File: src/rtl/single_argmax_stream.sv
// Streaming argmax over IEEE-754 single-precision frames; result is presented one cycle after the last accept.
// The input stalls (in_ready low) while a result is held; out_valid is held until out_ready.
module single_argmax_stream #(
  parameter int MAX_LEN = 256,
  parameter int IDX_W   = $clog2(MAX_LEN)
) (
  input  logic             clk,
  input  logic             rstn,
  input  logic             in_valid,
  output logic             in_ready,
  input  logic [31:0]      in_data,
  input  logic             in_last,
  output logic             out_valid,
  input  logic             out_ready,
  output logic [31:0]      out_max,
  output logic [IDX_W-1:0] out_idx,
  output logic [IDX_W:0]   out_count,
  output logic             out_overflow
);

  typedef enum logic [1:0] {FIRST, ACCUM, HOLD} state_t;

  localparam logic [IDX_W:0] MAX_CNT = (IDX_W+1)'(MAX_LEN);

  state_t         state, state_nxt;
  logic           accept, xfer, at_limit, is_greater;
  logic [IDX_W:0] cnt_nxt;

  // Sign-magnitude ordering: exponent and mantissa compare together as one 31-bit
  // magnitude, with the sense inverted when both operands are negative.
  function automatic logic f32_gt(input logic [31:0] x, input logic [31:0] m);
    if (x[31] != m[31]) return !x[31];
    else if (!x[31])    return x[30:0] > m[30:0];
    else                return x[30:0] < m[30:0];
  endfunction

  assign accept     = in_valid && in_ready;
  assign xfer       = out_valid && out_ready;
  assign cnt_nxt    = out_count + 1'b1;
  assign at_limit   = (cnt_nxt == MAX_CNT);
  assign is_greater = f32_gt(in_data, out_max);

  always_ff @(posedge clk) begin
    if (!rstn) state <= FIRST;
    else       state <= state_nxt;
  end

  always_comb begin
    state_nxt = state;
    case (state)
      FIRST:   if (accept) state_nxt = in_last ? HOLD : ACCUM;
      ACCUM:   if (accept && (in_last || at_limit)) state_nxt = HOLD;
      HOLD:    if (xfer) state_nxt = FIRST;
      default: state_nxt = FIRST;
    endcase
  end

  always_comb begin
    in_ready  = (state != HOLD);
    out_valid = (state == HOLD);
  end

  // Result registers double as the running accumulator; they only move on accept,
  // so they are naturally frozen while HOLD blocks the input.
  always_ff @(posedge clk) begin
    if (!rstn) begin
      out_max      <= '0;
      out_idx      <= '0;
      out_count    <= '0;
      out_overflow <= 1'b0;
    end else if (accept) begin
      if (state == FIRST) begin
        out_max      <= in_data;
        out_idx      <= '0;
        out_count    <= (IDX_W+1)'(1);
        out_overflow <= 1'b0;
      end else begin
        if (is_greater) begin
          out_max <= in_data;
          out_idx <= out_count[IDX_W-1:0];
        end
        out_count    <= cnt_nxt;
        out_overflow <= at_limit && !in_last;
      end
    end
  end

endmodule

File: config.mk
export PLATFORM = asap7
export DESIGN_NAME = single_argmax_stream
export DESIGN_NICKNAME = d
export VERILOG_FILES = /design/src/rtl/single_argmax_stream.sv
export SDC_FILE = /design/constraint.sdc
export NUM_CORES = 1
export LEC_CHECK = 0
export BUFFER_PORTS_ARGS = -buffer_cell BUFx2_ASAP7_75t_R
export CAP_MARGIN = 25
export CORE_MARGIN = 1
export CORE_UTILIZATION = 45
export CORNER = BC
export DETAILED_ROUTE_END_ITERATION = 16
export PLACE_DENSITY = 0.77
export SLEW_MARGIN = 20
export SYNTH_ARGS = -nofsm -noshare
export SYNTH_HDL_FRONTEND = slang
export SYNTH_SLANG_ARGS = --single-unit
File: constraint.sdc
# times in ps, capacitances in fF
create_clock -name clk -period 470 [get_ports clk]
set_input_delay 23.5 -clock clk [delete_from_list [all_inputs] [get_ports clk]]
set_output_delay 23.5 -clock clk [all_outputs]
set_load 1 [all_outputs]
==> reports/results.txt, run 1 <==
Filler cells: 503
Fin cells: 516
YS warnings: 1
Clock Pin Slew Worst Setup and Hold Paths: 42 ps
Setup violators final: 0
Slew headroom: 64.9%
Worst-margin pin slew: 112 ps
Period utilisation layout: 73.9%
Drt pass-1 iters: 3
Std-Cell Rows: 35
Crit path kind: register to register
Vias: 3,543
Root buf cell: BUFx2
Residual DRC count: 0
Initial DRC count: 107
Tot Pwr: 402 uW
Mapped cell area: 42.4 um^2
CTS buffer count: 5
Startpoint Class: register
Min-Delay Path Class: input port to register
Critical path's slowest cell: NAND2x2
CP arrival: 382 ps
Pins Over Slew Limit: 0
Post-layout util: 58.2%
# IOs: 89
Detail-routed via count per cell: 6.87
Starting density of the core: 46.4%
Share of cells above drive strength 1: 51.3%
Crit path cell chain: XOR2x2 -> OA211x2 -> OA211x2 -> OA21x2 -> AO211x2 -> AO21x2 -> NAND2x2 -> OA211x2
Worst path max stage delay: 68 ps
Total routed wirelength: 932 um
Gpl congestion: 0.551
N_diodes: 0
Power per Cell Area: 7560 mW/mm^2
H-tree lvl count: 2
Req. time, crit path: 504 ps
Die width: 11.7 um
Fin crit period: 347 ps
Final setup TNS: 0 ps
Distinct cell type count after synthesis: 36
Chip height: 11.7 um
Port Buf Inserts: 88
Sequential area share after synthesis: 35.7%
Largest net degree at the start of global routing: 49
First-pass GRT wire length: 1.51 mm
Die area: 137 um^2
Syn-to-layout area delta: 25.3%
Clock Path Buffers: 2
Congestion Overflow GR: 0
Cells after DPL: 475
Final hold violation count: 0
Mean Syn Cell Area: 0.128 um^2
Later-pin clock latency in the skew report: 47 ps
Core area: 91.3 um^2
Peak supply drop: 2700 uV
Design Area, Final: 53.1 um^2
RSZ-0062 raised after global routing: false
Post-CTS setup buffers: 0
Maximum fanout along the worst path: 40
Leak pwr: 0.0313 uW
Placed cell area: 49.6 um^2
Vias in the first global route: 3,443
Fmax: 2880 MHz
Max_cap viols: 0
Final clock skew: 6.64 ps
GRT Overall Usage: 8.18%
Worst setup EP type: register
FF+latch count, synth: 52
Worst path most repeated cell: OA211x2
CTS tree: built
Nets: 482
Status: complete, no violations
CTS sink cnt: 52
Post-route ant nets: 0
Post-Synthesis Cells: 331
Routed length per instance: 1.81 um
Syn nets: 368
Dpl hpwl: 682 um
[through the flow]
step	setup slack (ps)	hold WS, ps
6_report	123	5.84
5_1_grt	118	3.43
4_1_cts	134	0.0301
3_5_place_dp	137	41.4
3_3_place_gp	141	40.8
2_1_floorplan	205	34.6
[sequential cells by signal, summed over array words and instances, names as in the netlist]
register and count:
out_count 9, out_max 32, out_overflow 1, state 2, out_idx 8
[path summary, 6_finish.rpt]
path / from / to / slack, ps / cells past startpoint
setup / recovery: out_max[22] / out_max[6] / 123 / 8
hold / removal: in_valid / out_count[0] / 6 / 3
setup reg to reg: out_max[22] / out_max[6] / 123 / 8
hold reg to reg: state[1] / state[0] / 41 / 1
[synthesized netlist by cell type]
master / instances / area share [%]
DFFHQNx1: 52 / 36
AO221x2: 1 / 0.38
NAND2x2: 1 / 0.34
AND4x1: 8 / 1.9
BUFx3: 5 / 1.0
OA22x2: 1 / 0.34
XNOR2x2: 1 / 0.38
AOI22x1: 1 / 0.34
AO211x2: 2 / 1.1
BUFx2: 7 / 1.2
BUFx6f: 3 / 1.0
AO22x1: 6 / 1.9
OR2x2: 7 / 1.4
AND5x1: 1 / 0.27
OR3x1: 4 / 0.82
AO222x2: 1 / 0.41
AO32x1: 9 / 2.5
AO21x2: 1 / 0.24
NOR2x1: 4 / 0.82
OAI21x1: 2 / 0.55
AND3x4: 1 / 0.48
OA21x2: 5 / 1.2
AND3x1: 8 / 1.6
AO221x1: 3 / 1.0
AOI21x1: 2 / 0.55
AOI211x1: 1 / 0.41
INVx1: 58 / 6.0
XOR2x2: 21 / 7.9
OR4x1: 1 / 0.24
AO21x1: 40 / 8.2
OR5x1: 1 / 0.27
OA211x2: 46 / 13
MAJx2: 1 / 0.31
AND2x2: 8 / 1.6
NAND2x1: 16 / 3.3
AND5x2: 2 / 1.4
[routing by layer]
layer | routed length (um) | part of all wire [%] | up-vias | global-route usage, %
M1 | - | - | 1398 | -
M2 | 364 | 39 | 1889 | 17.6
M3 | 436 | 47 | 205 | 16.6
M4 | 86 | 9.2 | 51 | 3.17
M5 | 44 | 4.7 | 0 | 2.31
M6 | 0 | 0 | 0 | 0
M7 | 0 | 0 | - | 0
[timing repair]
item,4_1_cts,5_1_grt
hold buffers,31,2
resized for setup,0,0
hold endpoints to repair,31,2
[layout by cell type, fill, tap and decap left out, types with 3 or more instances in the layout]
master and instances:
BUFx2 126, INVx1 58, DFFHQNx1 52, OA211x2 46, AO21x1 40, XOR2x2 21
NAND2x1 16, AO32x1 9, AND2x2 8, AND4x1 8, AND3x1 8, OR2x2 7
AO22x1 6, OA21x2 5, NOR2x1 4, OR3x1 4, AO221x1 3
[cell families (layout without fill, tap and decap cells)]
family          Yosys count  in the layout  share of synthesized area [%]
compound gates          121            121                           31.8
flops                    52             52                           35.7
simple gates             62             62                           14.6
xor+xnor                 22             22                           8.32
fa+ha+maj                 1              1                          0.309
buf+inv                  73            188                           9.24
[final cells by class]
class / count / area, um^2 / share of cell area [%]
sequential: 52 / 15.2 / 28.5
inverter: 58 / 2.54 / 4.77
clock buffer: 5 / 0.365 / 0.686
tap: 70 / 2.04 / 3.84
multi-input combinational: 206 / 23.3 / 43.9
clock inverter: 3 / 0.787 / 1.48
timing repair buffer: 122 / 8.91 / 16.8
[power by group]
part / leakage [uW] / total (uW) / internal (uW) / switching (uW)
Clock: 0.000525 / 88.9 / 22.7 / 66.2
Sequential: 0.00843 / 193 / 181 / 11.9
Combinational: 0.0223 / 120 / 70.5 / 49.6
Total: 0.0313 / 402 / 274 / 128
[critical path, delay by kind of cell, from the launching register on]
kind,cells,cell delay (ps)
simple gates,1,68
compound gates,6,177
xor+xnor,1,23
flops,1,52
(Power assumes the default switching activity.)
==> run 2: changes to the inputs <==
clock period = 360 ps   (was 470 ps; I/O delays follow)
==> run 2 against run 1 <==
  * Clock-buffer cell count up 2
  * Total power up 39%
  * Sequential power up 30%
  * Sequential cell count unchanged
  * Worst hold slack worse by 1.3 ps
  * Core utilization about the same
  * Clock power up 71%
  * Setup slack worse by 80 ps
  * Fmax up 9.4%
  * Sequential share of layout area about the same
  * Cell area about the same
  * Final cell count up 0.19%
  * Critical endpoint is now out_max[13]
  * Largest cell class unchanged
==> reports/results.txt, run 2 (synthesis gave the netlist of run 1 again) <==
Leak pwr: 0.0319 uW
Most common cell after layout, fill and taps aside: BUFx2
Fmax: 3150 MHz
Crit path kind: register to register
H-tree lvl count: 2
Residual DRC count: 0
CTS sink cnt: 52
CP arrival: 352 ps
Vias: 3,487
Top flop regs: out_max x32, out_count x9, out_idx x8
Period utilisation layout: 88.2%
Final setup TNS: 0 ps
Total routed wirelength: 927 um
Congestion Overflow GR: 0
Vias in the first global route: 3,366
Std-Cell Rows: 35
Worst-margin pin slew: 112 ps
Dpl hpwl: 686 um
Clock Pin Slew Worst Setup and Hold Paths: 36 ps
Quantity of hold-fixing buffers added after cts: 33
Fin cells: 517
Worst setup EP type: register
Gpl congestion: 0.550
Initial DRC count: 79
Slew headroom: 65.1%
Final hold violation count: 0
Max_cap viols: 0
First-pass GRT wire length: 1.49 mm
Detail-routed via count per cell: 6.74
Post-CTS setup buffers: 0
Peak supply drop: 2620 uV
CTS buffer count: 5
Setup violators final: 0
Later-pin clock latency in the skew report: 43 ps
Pins Over Slew Limit: 0
Chip height: 11.7 um
Share of cells above drive strength 1: 51.5%
Largest net degree at the start of global routing: 49
M2 WL: 353 um
Final clock skew: 4.37 ps
Max reg flops: 32
Fin crit period: 318 ps
GRT Overall Usage: 8.13%
Min-Delay Path Class: input port to register
Most frequent cells in the layout: BUFx2, INVx1, DFFHQNx1
Status: complete, no violations
M4 WL post-DR: 98 um
Drt pass-1 iters: 5
Die width: 11.7 um
Core area: 91.3 um^2
WL M3: 432 um
Largest Register: out_max
# IOs: 89
Req. time, crit path: 394 ps
Post-CTS sizing: 0
Post-route ant nets: 0
Port Buf Inserts: 88
Routed length per instance: 1.79 um
Root buf cell: BUFx2
Cells after DPL: 476
Nets: 483
RSZ-0062 raised after global routing: false
Syn-to-layout area delta: 25.4%
Clock Path Buffers: 2
Tot Pwr: 560 uW
N_diodes: 0
Power per Cell Area: 10,500 mW/mm^2
Maximum fanout along the worst path: 40
Startpoint Class: register
CTS tree: built
Die area: 137 um^2
Starting density of the core: 46.4%
[run 2: metal layers]
layer / vias up / track usage (%) / part of all wire [%]
M7: - / 0 / 0
M5: 0 / 2.34 / 4.5
M2: 1819 / 17.5 / 38
M4: 53 / 3.50 / 11
M3: 215 / 16.3 / 47
M6: 0 / 0 / 0
M1: 1400 / - / -
[run 2: layout make-up]
| type | count | area, um^2 |
|---|---|---|
| tap | 70 | 2.04 |
| fill | 493 | 38.2 |
| inverter | 58 | 2.54 |
| sequential | 52 | 15.2 |
| clock inverter | 1 | 0.0729 |
| timing repair buffer | 123 | 9.00 |
| clock buffer | 7 | 1.04 |
| multi-input combinational | 206 | 23.3 |
[run 2: metrics by stage]
step	setup WS, ps	utilization [%]	cell area (um^2)	hold WS, ps
floorplan	94.7	-	42.4	29.1
global placement	57.2	54.4	49.7	41.0
detailed placement	53.5	54.4	49.7	41.6
CTS	51.7	58.2	53.2	3.85
global route	33.6	58.2	53.2	3.05
finish	42.4	58.2	53.2	4.56
[run 2: final timing paths]
kind / from / end / slack, ps / depth (start not counted)
setup / recovery: out_max[26] / out_max[13] / 42 / 8
hold / removal: in_valid / out_count[0] / 5 / 3
setup reg to reg: out_max[26] / out_max[13] / 42 / 8
hold reg to reg: state[1] / state[0] / 43 / 1
[run 2: worst max-delay path, stage by stage, from the launching register on]
cell and delay [ps]:
DFFHQNx1 50, XOR2x2 22, OA211x2 27, AO221x1 21, AO221x2 26, AO211x2 22, AO21x2 37, NAND2x2 52
OA211x2 34
[run 2: power breakdown]
group / switching [uW] / internal (uW) / leakage, uW
Clock: 74.5 / 77.0 / 0.000951
Sequential: 15.4 / 236 / 0.00843
Combinational: 64.8 / 92.2 / 0.0225
Total: 155 / 405 / 0.0319
